The PDK used here is IHP SG13G2 with a modified .lib file: the timing, capacitance and power values were changed, while the .lef, .gds and wire RC files are unchanged. All results below are for the modified .lib, and differ from what the original PDK gives.

## config.mk

```make
export PLATFORM = ihp-sg13g2
export DESIGN_NAME = axi_slave_rd_responder
export DESIGN_NICKNAME = d
export VERILOG_FILES = /design/src/rtl/axi_slave_rd_responder.sv
export SDC_FILE = /design/constraint.sdc
export NUM_CORES = 2
export LEC_CHECK = 0
export BUFFER_PORTS_ARGS = -buffer_cell sg13g2_buf_1
export CAP_MARGIN = 20
export CORE_MARGIN = 25
export CORE_UTILIZATION = 40
export DETAILED_ROUTE_END_ITERATION = 16
export LIB_FILES = /design/modified/sg13g2_stdcell_typ_1p20V_25C.lib
export SLEW_MARGIN = 5
export SYNTH_ARGS = -nofsm -noshare
export SYNTH_HDL_FRONTEND = slang
export SYNTH_SLANG_ARGS = --single-unit
```

## constraint.sdc

```tcl
create_clock -name clk -period 2.9 [get_ports clk]
set_input_delay 0.435 -clock clk [delete_from_list [all_inputs] [get_ports clk]]
set_output_delay 0.435 -clock clk [all_outputs]
set_load 0.01 [all_outputs]
```

## src/rtl/axi_slave_rd_responder.sv

```systemverilog
// AXI read-channel responder: queues AR requests and answers each burst with
// lane-indexed pattern data (or SLVERR for unsupported bursts/sizes).
module axi_slave_rd_responder #(
    parameter int unsigned ID_WIDTH     = 2,
    parameter int unsigned ADDR_WIDTH   = 64,
    parameter int unsigned DATA_WIDTH   = 512,
    parameter int unsigned ARUSER_WIDTH = 8,
    parameter int unsigned QUEUE_DEPTH  = 4
) (
    input  logic                    clk,
    input  logic                    rst,
    input  logic [ID_WIDTH-1:0]     s_axi_arid,
    input  logic [ADDR_WIDTH-1:0]   s_axi_araddr,
    input  logic [7:0]              s_axi_arlen,
    input  logic [2:0]              s_axi_arsize,
    input  logic [1:0]              s_axi_arburst,
    input  logic [ARUSER_WIDTH-1:0] s_axi_aruser,
    input  logic                    s_axi_arvalid,
    output logic                    s_axi_arready,
    output logic [ID_WIDTH-1:0]     s_axi_rid,
    output logic [DATA_WIDTH-1:0]   s_axi_rdata,
    output logic [1:0]              s_axi_rresp,
    output logic                    s_axi_rlast,
    output logic                    s_axi_rvalid,
    input  logic                    s_axi_rready,
    input  logic [31:0]             cfg_init_data,
    input  logic [3:0]              cfg_gap,
    output logic [31:0]             stat_burst_count,
    output logic [39:0]             stat_beat_count,
    output logic                    stat_busy
);
    localparam int unsigned PTR_W    = $clog2(QUEUE_DEPTH);
    localparam int unsigned CNT_W    = PTR_W + 1;
    localparam int unsigned MAX_SIZE = $clog2(DATA_WIDTH / 8);
    localparam int unsigned LANES    = DATA_WIDTH / 32;

    typedef enum logic [1:0] {IDLE, SEND, GAP} state_t;

    typedef struct packed {
        logic [ID_WIDTH-1:0]   id;
        logic [ADDR_WIDTH-1:0] addr;
        logic [7:0]            len;
        logic [2:0]            size;
        logic [1:0]            burst;
    } ar_t;

    ar_t                   fifo_q [QUEUE_DEPTH];
    ar_t                   fifo_d [QUEUE_DEPTH];
    logic [PTR_W-1:0]      wr_ptr_q, wr_ptr_d, rd_ptr_q, rd_ptr_d;
    logic [CNT_W-1:0]      count_q, count_d;
    logic                  arready_q, arready_d;
    state_t                state_q, state_d;
    logic [7:0]            len_q, len_d, beat_idx_q, beat_idx_d, next_idx;
    logic [2:0]            size_q, size_d;
    logic [ADDR_WIDTH-1:0] beat_addr_q, beat_addr_d, next_addr;
    logic                  err_q, err_d;
    logic [31:0]           init_q, init_d;
    logic [3:0]            gap_q, gap_d;
    logic                  rvalid_q, rvalid_d, rlast_q, rlast_d;
    logic [ID_WIDTH-1:0]   rid_q, rid_d;
    logic [DATA_WIDTH-1:0] rdata_q, rdata_d;
    logic [1:0]            rresp_q, rresp_d;
    logic [31:0]           burst_cnt_q, burst_cnt_d;
    logic [39:0]           beat_cnt_q, beat_cnt_d;
    logic                  push, pop, head_err;
    ar_t                   head;
    logic                  unused_aruser;

    function automatic logic [DATA_WIDTH-1:0] pattern(input logic [31:0] init,
                                                      input logic [ADDR_WIDTH-1:0] addr);
        logic [DATA_WIDTH-1:0] d;
        logic [31:0]           base;
        base = init + addr[33:2];
        d    = '0;
        for (int unsigned k = 0; k < LANES; k++) begin
            d[32*k +: 32] = base + 32'(k);
        end
        return d;
    endfunction

    assign unused_aruser = ^s_axi_aruser;
    assign push          = s_axi_arvalid && arready_q;
    assign pop           = (state_q == IDLE) && (count_q != '0);
    assign head          = fifo_q[rd_ptr_q];
    assign head_err      = (head.burst != 2'b01) || (head.size > 3'(MAX_SIZE));
    assign next_addr     = beat_addr_q + (ADDR_WIDTH'(1) << size_q);
    assign next_idx      = beat_idx_q + 8'd1;

    always_comb begin
        fifo_d      = fifo_q;
        wr_ptr_d    = wr_ptr_q;
        rd_ptr_d    = rd_ptr_q;
        state_d     = state_q;
        len_d       = len_q;
        size_d      = size_q;
        beat_addr_d = beat_addr_q;
        beat_idx_d  = beat_idx_q;
        err_d       = err_q;
        init_d      = init_q;
        gap_d       = gap_q;
        rvalid_d    = rvalid_q;
        rlast_d     = rlast_q;
        rid_d       = rid_q;
        rdata_d     = rdata_q;
        rresp_d     = rresp_q;
        burst_cnt_d = burst_cnt_q;
        beat_cnt_d  = beat_cnt_q;

        if (push) begin
            fifo_d[wr_ptr_q] = '{id: s_axi_arid, addr: s_axi_araddr, len: s_axi_arlen,
                                 size: s_axi_arsize, burst: s_axi_arburst};
            wr_ptr_d = wr_ptr_q + PTR_W'(1);
        end
        if (pop) begin
            rd_ptr_d = rd_ptr_q + PTR_W'(1);
        end
        count_d   = count_q + CNT_W'(push) - CNT_W'(pop);
        // arready is registered from the post-update occupancy, so a full queue
        // refuses a new AR even in a cycle where the head is being popped.
        arready_d = (count_d != CNT_W'(QUEUE_DEPTH));

        case (state_q)
            IDLE: begin
                if (pop) begin
                    len_d       = head.len;
                    size_d      = head.size;
                    beat_addr_d = head.addr;
                    beat_idx_d  = '0;
                    err_d       = head_err;
                    init_d      = cfg_init_data;
                    rvalid_d    = 1'b1;
                    rid_d       = head.id;
                    rresp_d     = head_err ? 2'b10 : 2'b00;
                    rdata_d     = head_err ? '0 : pattern(cfg_init_data, head.addr);
                    rlast_d     = (head.len == 8'd0);
                    state_d     = SEND;
                end
            end
            SEND: begin
                if (s_axi_rready) begin
                    beat_cnt_d = beat_cnt_q + 40'd1;
                    if (rlast_q) begin
                        burst_cnt_d = burst_cnt_q + 32'd1;
                        rvalid_d    = 1'b0;
                        rlast_d     = 1'b0;
                        state_d     = IDLE;
                    end else begin
                        // Next beat is prepared now and stays parked through any gap.
                        beat_addr_d = next_addr;
                        beat_idx_d  = next_idx;
                        rdata_d     = err_q ? '0 : pattern(init_q, next_addr);
                        rlast_d     = (next_idx == len_q);
                        if (cfg_gap != 4'd0) begin
                            gap_d    = cfg_gap;
                            rvalid_d = 1'b0;
                            state_d  = GAP;
                        end
                    end
                end
            end
            GAP: begin
                gap_d = gap_q - 4'd1;
                if (gap_q == 4'd1) begin
                    rvalid_d = 1'b1;
                    state_d  = SEND;
                end
            end
            default: state_d = IDLE;
        endcase
    end

    always_ff @(posedge clk) begin
        fifo_q <= fifo_d;
    end

    always_ff @(posedge clk) begin
        if (rst) begin
            wr_ptr_q    <= '0;
            rd_ptr_q    <= '0;
            count_q     <= '0;
            arready_q   <= 1'b1;
            state_q     <= IDLE;
            len_q       <= '0;
            size_q      <= '0;
            beat_addr_q <= '0;
            beat_idx_q  <= '0;
            err_q       <= 1'b0;
            init_q      <= '0;
            gap_q       <= '0;
            rvalid_q    <= 1'b0;
            rlast_q     <= 1'b0;
            rid_q       <= '0;
            rdata_q     <= '0;
            rresp_q     <= '0;
            burst_cnt_q <= '0;
            beat_cnt_q  <= '0;
        end else begin
            wr_ptr_q    <= wr_ptr_d;
            rd_ptr_q    <= rd_ptr_d;
            count_q     <= count_d;
            arready_q   <= arready_d;
            state_q     <= state_d;
            len_q       <= len_d;
            size_q      <= size_d;
            beat_addr_q <= beat_addr_d;
            beat_idx_q  <= beat_idx_d;
            err_q       <= err_d;
            init_q      <= init_d;
            gap_q       <= gap_d;
            rvalid_q    <= rvalid_d;
            rlast_q     <= rlast_d;
            rid_q       <= rid_d;
            rdata_q     <= rdata_d;
            rresp_q     <= rresp_d;
            burst_cnt_q <= burst_cnt_d;
            beat_cnt_q  <= beat_cnt_d;
        end
    end

    assign s_axi_arready    = arready_q;
    assign s_axi_rvalid     = rvalid_q;
    assign s_axi_rid        = rid_q;
    assign s_axi_rdata      = rdata_q;
    assign s_axi_rresp      = rresp_q;
    assign s_axi_rlast      = rlast_q;
    assign stat_burst_count = burst_cnt_q;
    assign stat_beat_count  = beat_cnt_q;
    assign stat_busy        = (count_q != '0) || (state_q != IDLE);

endmodule

```

## ihp-sg13g2_excerpts/config.mk

```make
# Some lines of ihp-sg13g2/config.mk
# The design's config.mk overrides what is set with ?=.
export DONT_USE_CELLS += \
sg13g2_lgcp_1 \
sg13g2_sighold \
sg13g2_slgcp_1 \
sg13g2_dfrbp_2
export MIN_ROUTING_LAYER    ?= Metal2
export MAX_ROUTING_LAYER    ?= Metal5
```

## ihp-sg13g2_excerpts/tech.lef

```lef
# Some lines of ihp-sg13g2/lef/sg13g2_tech.lef
LAYER Metal1
  TYPE ROUTING ;
  DIRECTION HORIZONTAL ;
  PITCH 0.42 ;
  WIDTH 0.16 ;
END Metal1
LAYER Metal2
  TYPE ROUTING ;
  DIRECTION VERTICAL ;
  PITCH 0.48 ;
  WIDTH 0.20 ;
END Metal2
LAYER Metal3
  TYPE ROUTING ;
  DIRECTION HORIZONTAL ;
  PITCH 0.42 ;
  WIDTH 0.20 ;
END Metal3
LAYER Metal4
  TYPE ROUTING ;
  DIRECTION VERTICAL ;
  PITCH 0.48 ;
  WIDTH 0.20 ;
END Metal4
LAYER Metal5
  TYPE ROUTING ;
  DIRECTION HORIZONTAL ;
  PITCH 0.42 ;
  WIDTH 0.20 ;
END Metal5
# Some lines of ihp-sg13g2/lef/sg13g2_stdcell.lef
SITE CoreSite
  CLASS CORE ;
  SIZE 0.48 BY 3.78 ;
END CoreSite
```

## ihp-sg13g2_excerpts/setRC.tcl

```tcl
# Some lines of ihp-sg13g2/setRC.tcl
# Resistance in kohm and capacitance in pF, per um of wire. Final timing uses extracted values instead.
set_layer_rc -layer Metal2 -resistance 2.53519E-03 -capacitance 1.69121E-04
set_layer_rc -layer Metal3 -resistance 1.54329E-03 -capacitance 1.82832E-04
set_layer_rc -layer Metal4 -resistance 6.31424E-04 -capacitance 1.66454E-04
set_layer_rc -layer Metal5 -resistance 6.84051E-04 -capacitance 8.57431E-05
set_wire_rc -signal -resistance 2.07259E-03 -capacitance 1.73072E-04
set_wire_rc -clock -resistance 2.48603E-03 -capacitance 1.44812E-04
```

## ihp-sg13g2_excerpts/modified/cells.lib

```liberty
/* modified .lib: these are not the original PDK's values */
/* An excerpt, not the whole library; the values are the modified ones that the flow read. Cells:
   for some kinds of gate, the type with the most instances after synthesis. It also covers part of
   the worst setup path after layout. Delay tables are given for some arcs of that path, cut to the
   rows and columns near its slews and loads. Of an arc's conditions, only those that set its delay
   on the path are kept. Further tables are examples, with their first few index points only.
   Everything else is left out. */
/* /design/modified/sg13g2_stdcell_typ_1p20V_25C.lib (modified) */
library (sg13g2_stdcell_typ_1p20V_25C) {
  delay_model : table_lookup;
  capacitive_load_unit (1,pf);
  leakage_power_unit : "1pW";
  time_unit : "1ns";
  voltage_unit : "1V";
  input_threshold_pct_fall : 50;
  input_threshold_pct_rise : 50;
  nom_voltage : 1.2;
  output_threshold_pct_fall : 50;
  output_threshold_pct_rise : 50;
  slew_lower_threshold_pct_fall : 20;
  slew_lower_threshold_pct_rise : 20;
  slew_upper_threshold_pct_fall : 80;
  slew_upper_threshold_pct_rise : 80;
  power_lut_template (POWER_7x7ds1) {
    variable_1 : input_transition_time;
    variable_2 : total_output_net_capacitance;
  }
  lu_table_template (TIMING_DELAY_7x7ds1) {
    variable_1 : input_net_transition;
    variable_2 : total_output_net_capacitance;
  }
  power_lut_template (passive_POWER_7x1ds1) {
    variable_1 : input_transition_time;
  }
  cell (sg13g2_a221oi_1) {
    area : 14.5152;
    cell_leakage_power : 312.555;
    pin (Y) {
      direction : "output";
      function : "!((A1*A2)+(B1*B2)+C1)";
      timing () {
        related_pin : "B2";
        timing_sense : negative_unate;
        timing_type : combinational;
        when : "(A1 * !A2 * B1 * !C1)";
        cell_rise (TIMING_DELAY_7x7ds1) {
          index_1 ("0.0186, 0.0966");
          index_2 ("0.001, 0.0234");
          values ( \
            "0.0644016, 0.18414", \
            "0.0817602, 0.202554" \
          );
        }
      }
    }
    pin (A1) {
      direction : "input";
      capacitance : 0.00320387;
    }
    pin (A2) {
      direction : "input";
      capacitance : 0.00324267;
    }
    pin (B1) {
      direction : "input";
      capacitance : 0.00315849;
    }
    pin (B2) {
      direction : "input";
      capacitance : 0.00326224;
    }
    pin (C1) {
      direction : "input";
      capacitance : 0.00308437;
    }
  }
  cell (sg13g2_and2_1) {
    area : 9.072;
    cell_leakage_power : 264.211;
    pin (X) {
      direction : "output";
      function : "(A*B)";
      timing () {
        related_pin : "A";
        timing_sense : positive_unate;
        timing_type : combinational;
        cell_rise (TIMING_DELAY_7x7ds1) {
          index_1 ("0.0186, 0.0966, 0.174");
          index_2 ("0.001, 0.0234");
          values ( \
            "0.0397785, 0.0810492", \
            "0.0590923, 0.100947", \
            "0.0717666, 0.114117" \
          );
        }
      }
    }
    pin (A) {
      direction : "input";
      capacitance : 0.00272054;
    }
    pin (B) {
      direction : "input";
      capacitance : 0.00271365;
    }
  }
  cell (sg13g2_buf_1) {
    area : 7.2576;
    cell_leakage_power : 127.968;
    pin (X) {
      direction : "output";
      function : "A";
      timing () {
        related_pin : "A";
        timing_sense : positive_unate;
        timing_type : combinational;
        cell_fall (TIMING_DELAY_7x7ds1) {
          index_1 ("0.0186, 0.0966");
          index_2 ("0.0234, 0.039");
          values ( \
            "0.102496, 0.135635", \
            "0.135029, 0.168231" \
          );
        }
      }
    }
    pin (A) {
      direction : "input";
      capacitance : 0.00178808;
    }
  }
  cell (sg13g2_dfrbpq_1) {
    area : 48.9888;
    cell_leakage_power : 760.669;
    pin (Q) {
      direction : "output";
      function : "IQ";
      timing () {
        related_pin : "CLK";
        timing_sense : non_unate;
        timing_type : rising_edge;
        cell_rise (TIMING_DELAY_7x7ds1) {
          index_1 ("0.0186, 0.0966");
          index_2 ("0.001, 0.0234, 0.039");
          values ( \
            "0.0859716, 0.121856, 0.14568", \
            "0.106636, 0.142836, 0.166724" \
          );
        }
      }
    }
    pin (CLK) {
      direction : "input";
      capacitance : 0.00301895;
      internal_power () {
        rise_power (passive_POWER_7x1ds1) {
          index_1 ("0.0186, 0.0966, 0.174");
          values ( \
            "0.0121515, 0.0117266, 0.0117556" \
          );
        }
      }
    }
    pin (D) {
      direction : "input";
      capacitance : 0.00154739;
    }
    pin (RESET_B) {
      direction : "input";
      capacitance : 0.00554446;
    }
    ff (IQ,IQN) {
      clear : "RESET_B'";
      clocked_on : "CLK";
      next_state : "D";
    }
  }
  cell (sg13g2_inv_1) {
    area : 5.4432;
    cell_leakage_power : 78.754;
    pin (Y) {
      direction : "output";
      function : "!(A)";
      timing () {
        related_pin : "A";
        timing_sense : negative_unate;
        timing_type : combinational;
        cell_rise (TIMING_DELAY_7x7ds1) {
          index_1 ("0.0186, 0.0966, 0.174");
          index_2 ("0.001, 0.0234, 0.039");
          values ( \
            "0.0183026, 0.0755582, 0.114042", \
            "0.0354517, 0.113367, 0.153384", \
            "0.0440188, 0.143317, 0.188001" \
          );
        }
      }
    }
    pin (A) {
      direction : "input";
      capacitance : 0.00278143;
    }
  }
  cell (sg13g2_mux2_1) {
    area : 18.144;
    cell_leakage_power : 381.825;
    pin (X) {
      direction : "output";
      function : "(!S*A0)+(S*A1)";
      timing () {
        related_pin : "A0";
        timing_sense : positive_unate;
        timing_type : combinational;
        cell_rise (TIMING_DELAY_7x7ds1) {
          index_1 ("0.0186, 0.0966");
          index_2 ("0.001, 0.0234, 0.039");
          values ( \
            "0.0427694, 0.0810001, 0.105031", \
            "0.0619949, 0.100406, 0.124489" \
          );
        }
      }
    }
    pin (A0) {
      direction : "input";
      capacitance : 0.00230786;
    }
    pin (A1) {
      direction : "input";
      capacitance : 0.00239423;
    }
    pin (S) {
      direction : "input";
      capacitance : 0.00419176;
    }
  }
  cell (sg13g2_nand2_1) {
    area : 7.2576;
    cell_leakage_power : 125.118;
    pin (Y) {
      direction : "output";
      function : "!(A*B)";
    }
    pin (A) {
      direction : "input";
      capacitance : 0.00242418;
    }
    pin (B) {
      direction : "input";
      capacitance : 0.00250162;
    }
  }
  cell (sg13g2_nand3_1) {
    area : 9.072;
    pin (Y) {
      direction : "output";
      function : "!(A*B*C)";
      timing () {
        related_pin : "B";
        timing_sense : negative_unate;
        timing_type : combinational;
        cell_rise (TIMING_DELAY_7x7ds1) {
          index_1 ("0.0186, 0.0966");
          index_2 ("0.001, 0.0234");
          values ( \
            "0.0251066, 0.079131", \
            "0.0484899, 0.11596" \
          );
        }
      }
    }
    pin (A) {
      direction : "input";
      capacitance : 0.00241901;
    }
    pin (B) {
      direction : "input";
      capacitance : 0.00252797;
    }
    pin (C) {
      direction : "input";
      capacitance : 0.0025025;
    }
  }
  cell (sg13g2_nor2_1) {
    area : 7.2576;
    cell_leakage_power : 171.652;
    pin (Y) {
      direction : "output";
      function : "!(A+B)";
      timing () {
        related_pin : "B";
        timing_sense : negative_unate;
        timing_type : combinational;
        cell_rise (TIMING_DELAY_7x7ds1) {
          index_1 ("0.0186, 0.0966, 0.174");
          index_2 ("0.001, 0.0234");
          values ( \
            "0.0205573, 0.0973727", \
            "0.0338246, 0.117849", \
            "0.040991, 0.13714" \
          );
        }
      }
      internal_power () {
        related_pin : "B";
        rise_power (POWER_7x7ds1) {
          index_1 ("0.0186, 0.0966");
          index_2 ("0.001, 0.0234");
          values ( \
            "0.00287702, 0.00341514", \
            "0.00276958, 0.0030889" \
          );
        }
      }
    }
    pin (A) {
      direction : "input";
      capacitance : 0.00276702;
    }
    pin (B) {
      direction : "input";
      capacitance : 0.00265634;
    }
  }
  cell (sg13g2_o21ai_1) {
    area : 9.072;
    cell_leakage_power : 257.079;
    pin (Y) {
      direction : "output";
      function : "!((A1+A2)*B1)";
      timing () {
        related_pin : "B1";
        timing_sense : negative_unate;
        timing_type : combinational;
        when : "(!A1 * A2)";
        cell_rise (TIMING_DELAY_7x7ds1) {
          index_1 ("0.0186, 0.0966");
          index_2 ("0.001, 0.0234");
          values ( \
            "0.0141541, 0.056086", \
            "0.0269957, 0.0795182" \
          );
        }
      }
    }
    pin (A1) {
      direction : "input";
      capacitance : 0.00266352;
    }
    pin (A2) {
      direction : "input";
      capacitance : 0.00263907;
    }
    pin (B1) {
      direction : "input";
      capacitance : 0.00253561;
    }
  }
  cell (sg13g2_or2_1) {
    area : 9.072;
    cell_leakage_power : 133.278;
    pin (X) {
      direction : "output";
      function : "(A+B)";
      timing () {
        related_pin : "A";
        timing_sense : positive_unate;
        timing_type : combinational;
        cell_rise (TIMING_DELAY_7x7ds1) {
          index_1 ("0.0186, 0.0966, 0.174");
          index_2 ("0.001, 0.0234, 0.039");
          values ( \
            "0.0326927, 0.0709578, 0.0961489", \
            "0.0542476, 0.0928162, 0.118038", \
            "0.0681483, 0.107221, 0.132419" \
          );
        }
      }
    }
    pin (A) {
      direction : "input";
      capacitance : 0.00182687;
    }
    pin (B) {
      direction : "input";
      capacitance : 0.00169987;
    }
  }
  cell (sg13g2_tiehi) {
    area : 7.2576;
    cell_leakage_power : 60.3887;
    pin (L_HI) {
      direction : "output";
      function : "1";
    }
  }
  cell (sg13g2_xnor2_1) {
    area : 14.5152;
    cell_leakage_power : 410.958;
    pin (Y) {
      direction : "output";
      function : "!(A^B)";
      timing () {
        related_pin : "B";
        timing_sense : non_unate;
        timing_type : combinational;
        cell_rise (TIMING_DELAY_7x7ds1) {
          index_1 ("0.0186, 0.0966, 0.174");
          index_2 ("0.001, 0.0234, 0.039");
          values ( \
            "0.0391262, 0.149574, 0.224293", \
            "0.0626145, 0.179465, 0.254425", \
            "0.0773453, 0.207913, 0.283677" \
          );
        }
      }
      internal_power () {
        related_pin : "B";
        rise_power (POWER_7x7ds1) {
          index_1 ("0.0186, 0.0966");
          index_2 ("0.001, 0.0234");
          values ( \
            "0.00731829, 0.00728787", \
            "0.00700807, 0.00715311" \
          );
        }
      }
    }
    pin (A) {
      direction : "input";
      capacitance : 0.00460987;
    }
    pin (B) {
      direction : "input";
      capacitance : 0.00417241;
    }
  }
}
```

Results with the modified .lib:
Word-level counts from Yosys, hierarchy flattened
Cells that the tools add are included.
Storage, ports and cells
  output and inout port bits: 592
  register bits: 1036
  logic and storage cells: 161
  input bits: 127
Cells by class
  reductions and logical operators: 21
  bitwise logic cells: 2
  muxes and demuxes: 41
  shifts and indexed selects: 1
  magnitude comparators: 4
  equal/unequal tests: 12
  add/subtract/negate cells: 41
Operators by type and width (count)
  $mux 512: 5
  $pmux 512 s2: 1
  $add 32x4->32 const B: 16
  $bwmux 316: 1
  $add 32x3->32 const B: 8
  $mux 79: 3
  $mux 64: 3
  $bmux 79 s2: 1
  $demux 79 s2: 1
  $add 32x2->32 const B: 4
  $pmux 64 s2: 1
  $add 32x1->32 const B: 3
  $add 32x32->32: 2
  $add 64x64->64: 1
  $shl 1x3->64 const A: 1
  $add 40x1->40 const B: 1
  $mux 8: 3
  $pmux 8 s2: 1
  $mux 2: 6
  $mux 4: 3
  $reduce_and 4->1: 3
  $ne 2x2->1 const B: 5
  $add 8x1->8 const B: 1
  $eq 8x8->1: 1
  other kinds (28): 47

Longest topological paths before layout
  word-level depth: 9
  gate-level depth with buffers: 33
  gate-level depth less buffers: 18

Worst setup path after synthesis
Ideal clock, no wire load.
  path kind: reg-to-reg
  start point: reg beat_addr_q[0]
  end point: reg rdata_q[62], in the netlist s_axi_rdata[62]
  slack: 0.491 ns
  stages on the path, launching flop included: 33
  arrival time: 2.345 ns
  clock period less this slack: 2.409 ns
  required time: 2.836 ns
  buffers on the path: 14
  library setup time: 0.064 ns
  cell sequence: dfrbpq_1 -> buf_8 -> o21ai_1 -> buf_4 -> a221oi_1 -> buf_8 -> nand2b_1 -> buf_8 -> and4_1 -> buf_8 -> xnor2_1 -> buf_8 -> xnor2_1 -> buf_8 -> and3_1 -> buf_8 -> and3_1 -> a221oi_1 -> buf_8 -> xnor2_1 -> buf_8 -> nor3_2 -> buf_8 -> nand3_1 -> buf_4 -> or3_1 -> buf_8 -> nor4_2 -> buf_8 -> nand2_2 -> xnor2_1 -> a221oi_1 -> nor2_1
Between the ends
  word-level cells in the longest chain between the ends: 7
RTL lines
  from (decl): RTL line 55  | logic [ADDR_WIDTH-1:0] beat_addr_q, beat_addr_d, next_addr;
  from (signal assigned): RTL line 205  | beat_addr_q <= beat_addr_d;
  $add 64x64->64: RTL line 86  | assign next_addr = beat_addr_q + (ADDR_WIDTH'(1) << size_q);
  $add 32x32->32: RTL line 73  | base = init + addr[33:2];
  $add 32x1->32: RTL line 76  | d[32*k +: 32] = base + 32'(k);
  $mux 512: RTL line 151  | rdata_d = err_q ? '0 : pattern(init_q, next_addr);
  $mux 512: RTL line 142  | if (rlast_q) begin
  $mux 512: RTL line 140  | if (s_axi_rready) begin
  $pmux 512 s2: RTL line 122  | case (state_q)
  to (signal assigned): RTL line 213  | rdata_q <= rdata_d;
  to (decl): RTL line 61  | logic [DATA_WIDTH-1:0] rdata_q, rdata_d;
Every way passes these cells. The select of a mux whose other input is x is not followed.
A chain may end at the register's enable or synchronous reset.

Final worst setup path
  start point: in cfg_init_data[1]
  end point: reg rdata_q[118], in the netlist s_axi_rdata[118]
Between the ends
  word-level cells in the longest chain between the ends: 5
RTL lines
  from (decl): RTL line 26  | input logic [31:0] cfg_init_data,
  $add 32x32->32: RTL line 73
  $add 32x2->32: RTL line 76
  $mux 512: RTL line 134  | rdata_d = head_err ? '0 : pattern(cfg_init_data, head.addr);
  $mux 512: RTL line 124  | if (pop) begin
  $pmux 512 s2: RTL line 122
Every way passes these cells. The select of a mux whose other input is x is not followed.

Cells and area after synthesis, for the excerpt's cell types
Instances and area
  nor2_1: count 991, total area 7192.3 um^2
  dfrbpq_1: count 850, total area 41640.5 um^2
  buf_1: count 831, total area 6031.1 um^2
  xnor2_1: count 787, total area 11423.5 um^2
  nand2_1: count 623, total area 4521.5 um^2
  o21ai_1: count 408, total area 3701.4 um^2
  a221oi_1: count 368, total area 5341.6 um^2
  mux2_1: count 222, total area 4028.0 um^2
  nand3_1: count 176, total area 1596.7 um^2
  and2_1: count 144, total area 1306.4 um^2
  inv_1: count 108, total area 587.9 um^2
  or2_1: count 63, total area 571.5 um^2
  tiehi: count 1, total area 7.3 um^2
  types not in the excerpt (26): count 2094, total area 24320.8 um^2
  total: count 7666, total area 112270.2 um^2

Cell delays on the worst setup path of the routed design
With extracted wires. A load is pins plus wire; the timer also models wire resistance, so a delay can differ from the table's value at that load.
Start of the path
  path kind: input-to-reg
  arrival at the input port: 0.4350 ns
Arcs
  dlygate4sd3_1: arc A to X, edge in and out fall to fall, wire delay to the input 0.0001 ns, slew at the input 0.0002 ns, load capacitance 0.0116 pF, arc delay 0.3664 ns, output arrival 0.8016 ns
  buf_1: arc A to X, edge in and out fall to fall, wire delay to the input 0.0002 ns, slew at the input 0.0595 ns, load capacitance 0.0303 pF, arc delay 0.1339 ns, output arrival 0.9357 ns
  nand3_1: arc B to Y, edge in and out fall to rise, wire delay to the input 0.0004 ns, slew at the input 0.0948 ns, load capacitance 0.0069 pF, arc delay 0.0655 ns, output arrival 1.0016 ns
  nand4_1: arc C to Y, edge in and out rise to fall, wire delay to the input 0.0000 ns, slew at the input 0.0484 ns, load capacitance 0.0097 pF, arc delay 0.1345 ns, output arrival 1.1362 ns
  buf_2: arc A to X, edge in and out fall to fall, wire delay to the input 0.0002 ns, slew at the input 0.1171 ns, load capacitance 0.0209 pF, arc delay 0.1245 ns, output arrival 1.2609 ns
  a221oi_1: arc B2 to Y, edge in and out fall to rise, wire delay to the input 0.0004 ns, slew at the input 0.0439 ns, load capacitance 0.0027 pF, arc delay 0.0792 ns, output arrival 1.3405 ns
  buf_2: arc A to X, edge in and out rise to rise, wire delay to the input 0.0000 ns, slew at the input 0.0624 ns, load capacitance 0.0290 pF, arc delay 0.1139 ns, output arrival 1.4544 ns
  nand2_2: arc B to Y, edge in and out rise to fall, wire delay to the input 0.0008 ns, slew at the input 0.0658 ns, load capacitance 0.0112 pF, arc delay 0.0610 ns, output arrival 1.5162 ns
  buf_2: arc A to X, edge in and out fall to fall, wire delay to the input 0.0001 ns, slew at the input 0.0488 ns, load capacitance 0.0273 pF, arc delay 0.1047 ns, output arrival 1.6209 ns
  xnor2_1: arc B to Y, edge in and out fall to rise, wire delay to the input 0.0010 ns, slew at the input 0.0516 ns, load capacitance 0.0037 pF, arc delay 0.0628 ns, output arrival 1.6848 ns
  buf_2: arc A to X, edge in and out rise to rise, wire delay to the input 0.0000 ns, slew at the input 0.0565 ns, load capacitance 0.0274 pF, arc delay 0.1088 ns, output arrival 1.7936 ns
  buf_1: arc A to X, edge in and out rise to rise, wire delay to the input 0.0011 ns, slew at the input 0.0628 ns, load capacitance 0.0696 pF, arc delay 0.2484 ns, output arrival 2.0431 ns
  buf_1: arc A to X, edge in and out rise to rise, wire delay to the input 0.0027 ns, slew at the input 0.2730 ns, load capacitance 0.0196 pF, arc delay 0.1703 ns, output arrival 2.2161 ns
  nand2_1: arc A to Y, edge in and out rise to fall, wire delay to the input 0.0002 ns, slew at the input 0.0862 ns, load capacitance 0.0180 pF, arc delay 0.1132 ns, output arrival 2.3296 ns
  nor3_1: arc C to Y, edge in and out fall to rise, wire delay to the input 0.0000 ns, slew at the input 0.1018 ns, load capacitance 0.0308 pF, arc delay 0.2037 ns, output arrival 2.5334 ns
  nand3_1: arc C to Y, edge in and out rise to fall, wire delay to the input 0.0012 ns, slew at the input 0.2359 ns, load capacitance 0.0084 pF, arc delay 0.1376 ns, output arrival 2.6722 ns
  buf_2: arc A to X, edge in and out fall to fall, wire delay to the input 0.0001 ns, slew at the input 0.0957 ns, load capacitance 0.0514 pF, arc delay 0.1559 ns, output arrival 2.8282 ns
  nor2_1: arc B to Y, edge in and out fall to rise, wire delay to the input 0.0020 ns, slew at the input 0.0835 ns, load capacitance 0.0122 pF, arc delay 0.0730 ns, output arrival 2.9032 ns
  nand2_1: arc B to Y, edge in and out rise to fall, wire delay to the input 0.0001 ns, slew at the input 0.0804 ns, load capacitance 0.0031 pF, arc delay 0.0546 ns, output arrival 2.9579 ns
  o21ai_1: arc B1 to Y, edge in and out fall to rise, wire delay to the input 0.0000 ns, slew at the input 0.0525 ns, load capacitance 0.0053 pF, arc delay 0.0286 ns, output arrival 2.9865 ns
  a221oi_1: arc A2 to Y, edge in and out rise to fall, wire delay to the input 0.0000 ns, slew at the input 0.0630 ns, load capacitance 0.0280 pF, arc delay 0.1170 ns, output arrival 3.1036 ns
  nor2_1: arc A to Y, edge in and out fall to rise, wire delay to the input 0.0011 ns, slew at the input 0.1256 ns, load capacitance 0.0048 pF, arc delay 0.0549 ns, output arrival 3.1596 ns
At the end point
  arrival time: 3.1597 ns
  required time: 3.1659 ns
  slack: 0.0062 ns

Results with the modified .lib:
==> results.py <==
metrics = {
    "global_route": {
        "vias_in_the_first_global_route": 62315,
        "groute.usage.overall_pct": 15.2,
        "gr-total-overflow": 0,
        "grt_first_pass_wirelength_um": 558000,
        "grt_max_degree": 17,
        "grt_antenna_before_repair": 2,
    },
    "cts": {
        "tritoncts": "built",
        "clkSinkCount": 850,
        "clkTransAtPathRegs_ns": 0.03,
        "cts_buffer_count": 124,
        "htreeDepth": 4,
        "root_buffer": "sg13g2_buf_16",
        "clock_path_buffers": 3,
        "worst_skew_pair.late_latency_ns": 0.42,
    },
    "timing": {
        "unrepaired_setup_endpoints_after_global_routing": "true",
        "hold_viol": 0,
        "fin_worst_skew_ns": 0.120,
        "report.final.slew_viol_count": 0,
        "setup_viol": 0,
        "period_minus_slack_ns": 2.89,
        "layout_worst_path_cycle_share_pct": 99.8,
        "tightest_slew_ns": 0.612,
        "fin_setup_tns_ns": 0,
        "worst_slack_ns": 0.00622,
        "timing.fmax_ghz": 0.346,
        "drv_fanout": 2,
        "maxSlewHeadroom_pct": 75.6,
    },
    "run_status": {
        "failed_checks": "max-fanout violations",
        "status": "finished with violations",
    },
    "cells_and_area": {
        "syn_to_final_growth_pct": 19.6,
        "final_design_area_no_fill_um2": 134000,
        "finalCoreUtilization_pct": 48.3,
        "final_nets": 10057,
        "final_layout_size_suffix_gt1_share_pct": 6.78,
    },
    "worst_setup_path": {
        "path_common_cell": "sg13g2_buf_2",
        "timing.critical_path.fanout_max": 7,
        "critical_path.slowest_cell": "sg13g2_dlygate4sd3_1",
        "crit_path_end_kind": "flip-flop",
        "critPathMaxStageDelay_ns": 0.37,
        "crit_path_cell_trace": "dlygate4sd3_1 > buf_1 > nand3_1 > nand4_1 > buf_2 > a221oi_1 > buf_2 > nand2_2 > buf_2 > xnor2_1 > buf_2 > buf_1 > buf_1 > nand2_1 > nor3_1 > nand3_1 > buf_2 > nor2_1 > nand2_1 > o21ai_1 > a221oi_1 > nor2_1",
        "timing.critical_path.required_ns": 3.17,
        "criticalPathCategory": "input port to flip-flop",
        "crit_path_start_kind": "input port",
        "worst_path_arrival_time_ns": 3.16,
    },
    "synth": {
        "synth_seq_cells": 850,
        "syn_area_um2": 112000,
        "syn_avg_cell_area_um2": 14.6,
        "syn-instance-count": 7666,
        "synth_warnings": 1,
        "ys_seq_area_share_pct": 37.1,
        "postSynth.topFlopCell": "sg13g2_dfrbpq_1",
        "yosysUniqueCellTypes": 39,
    },
    "die": {
        "top_level_port_count": 719,
        "placementRows": 139,
        "fp.dieW_um": 580,
        "floorplan.die_area_um2": 336000,
        "coreArea_um2": 278000,
        "initial_core_util_pct": 40.4,
        "tapcell.inserted": 0,
        "die_height_um": 580,
    },
    "detailed_routing": {
        "detailedRoute.firstPassIterationCount": 6,
        "routed_wl_um": 416000,
        "num_vias": 66815,
        "detail_route.iter0.violations": 8506,
        "post_drt_wl_per_cell_um": 41.8,
        "drtAntennaViolNets": 0,
        "drt_drc_violations_left": 0,
        "via_per_inst": 6.72,
    },
    "placement": {
        "dp_slack_ns": -0.111,
        "port_buffers": 679,
        "detailed_place.area_um2": 124000,
        "final_estimated_routing_congestion_in_global_placement": 0.853,
        "dp_hpwl_um": 351000,
    },
    "flow_run": {
        "drv.max_cap_violation_count": 0,
    },
    "min_path": {
        "hold_path.class": "flip-flop to flip-flop",
    },
}
==> critical path: cells and delay by family <==
family	cells	cell delay (ns)
compound gates	3	0.23
xor+xnor	1	0.06
buf+inv	9	1.52
simple gates	9	0.88
==> synthesized netlist by cell type (49+ instances only) <==
library cell     instances  area share [%]
sg13g2_nor2b_1          85            0.69
sg13g2_buf_4           105             1.4
sg13g2_o21ai_1         408             3.3
sg13g2_inv_1           108            0.52
sg13g2_nand3_1         176             1.4
sg13g2_buf_8            52             1.1
sg13g2_nand2_1         623             4.0
sg13g2_and2_1          144             1.2
sg13g2_xnor2_1         787              10
sg13g2_nand2b_1         70            0.57
sg13g2_nor3_1          457             3.7
sg13g2_a21oi_1         365             2.9
sg13g2_or2_1            63            0.51
sg13g2_nor2_1          991             6.4
sg13g2_xor2_1          211             2.7
sg13g2_a221oi_1        368             4.8
sg13g2_nor4_1           69            0.67
sg13g2_a22oi_1         177             1.7
sg13g2_buf_1           831             5.4
sg13g2_mux2_1          222             3.6
sg13g2_buf_2           204             1.6
sg13g2_nand4_1          49            0.48
sg13g2_dfrbpq_1        850              37
==> final timing paths <==
kind / startpoint / end / slack [ns] / cells past startpoint
max reg2reg: size_q[0] / s_axi_rdata[111] / 0.07 / 26
min reg2reg: s_axi_rvalid / s_axi_rvalid / 0.16 / 2
max: cfg_init_data[1] / s_axi_rdata[118] / 0.006 / 22
min: s_axi_rvalid / s_axi_rvalid / 0.16 / 2
==> cells by family after synthesis <==
kind of cell | share of synthesized area (%)
AO/OA/AOI/OAI | 13.2
XOR/XNOR | 12.9
buffers and inverters | 10.0
flip-flops | 37.1
multiplexers | 5.18
other | 0.0129
AND/OR/NAND/NOR | 21.6
==> per-stage QoR <==
stage                     hold WS (ns)  cells
after floorplan                  0.151   8515
after global placement           0.157   9515
after detailed placement         0.158   9515
after CTS                        0.100   9649
after global routing            0.0188   9937
final                            0.161   9942
==> cell usage in the layout (no fill, tap or decap), types with 55 or more instances in the layout <==
cell type,netlist,final
sg13g2_a21oi_1,365,358
sg13g2_a221oi_1,368,368
sg13g2_a22oi_1,177,177
sg13g2_and2_1,144,140
sg13g2_buf_1,831,2023
sg13g2_buf_16,0,130
sg13g2_buf_2,204,333
sg13g2_dfrbpq_1,850,842
sg13g2_dlygate4sd3_1,0,77
sg13g2_inv_1,108,108
sg13g2_mux2_1,222,222
sg13g2_nand2_1,623,597
sg13g2_nand2b_1,70,65
sg13g2_nand3_1,176,176
sg13g2_nor2_1,991,958
sg13g2_nor2b_1,85,78
sg13g2_nor3_1,457,443
sg13g2_nor4_1,69,55
sg13g2_o21ai_1,408,408
sg13g2_or2_1,63,63
sg13g2_tiehi,1,850
sg13g2_xnor2_1,787,787
sg13g2_xor2_1,211,211
==> area by class of cell <==
cell class	count	area [um2]
Antenna cell	5	27.2
Clock buffer	132	5890
Clock inverter	1	10.9
Fill cell	16610	144000
Inverter	109	599
Multi-Input combinational cell	5513	60000
Sequential cell	850	41700
Tie cell	851	6180
Timing Repair Buffer	2481	20000
==> metal layers <==
metal   wire length, um  track usage, %
Metal5            12600           0.817
Metal3           178000            24.6
Metal2           170000            32.7
Metal4            54900            3.57
==> state kept, by name, summed over array words and instances, names as in the netlist, 4 cells and up <==
register	cells
len_q	8
stat_beat_count	40
stat_burst_count	32
beat_addr_q	34
s_axi_rdata	478
gap_q	4
beat_idx_q	8
init_q	32
fifo_q	196
==> timing repair <==
action	in CTS	in global routing
hold buffers	0	77
endpoints found under the setup margin	4	258
setup buffers	1	217
endpoints found under the hold margin	0	227
resized for setup	2	242
pin swaps	1	188
Power is not shown: default switching activity piles up to over one toggle a cycle in this logic, so the estimate is an artifact.
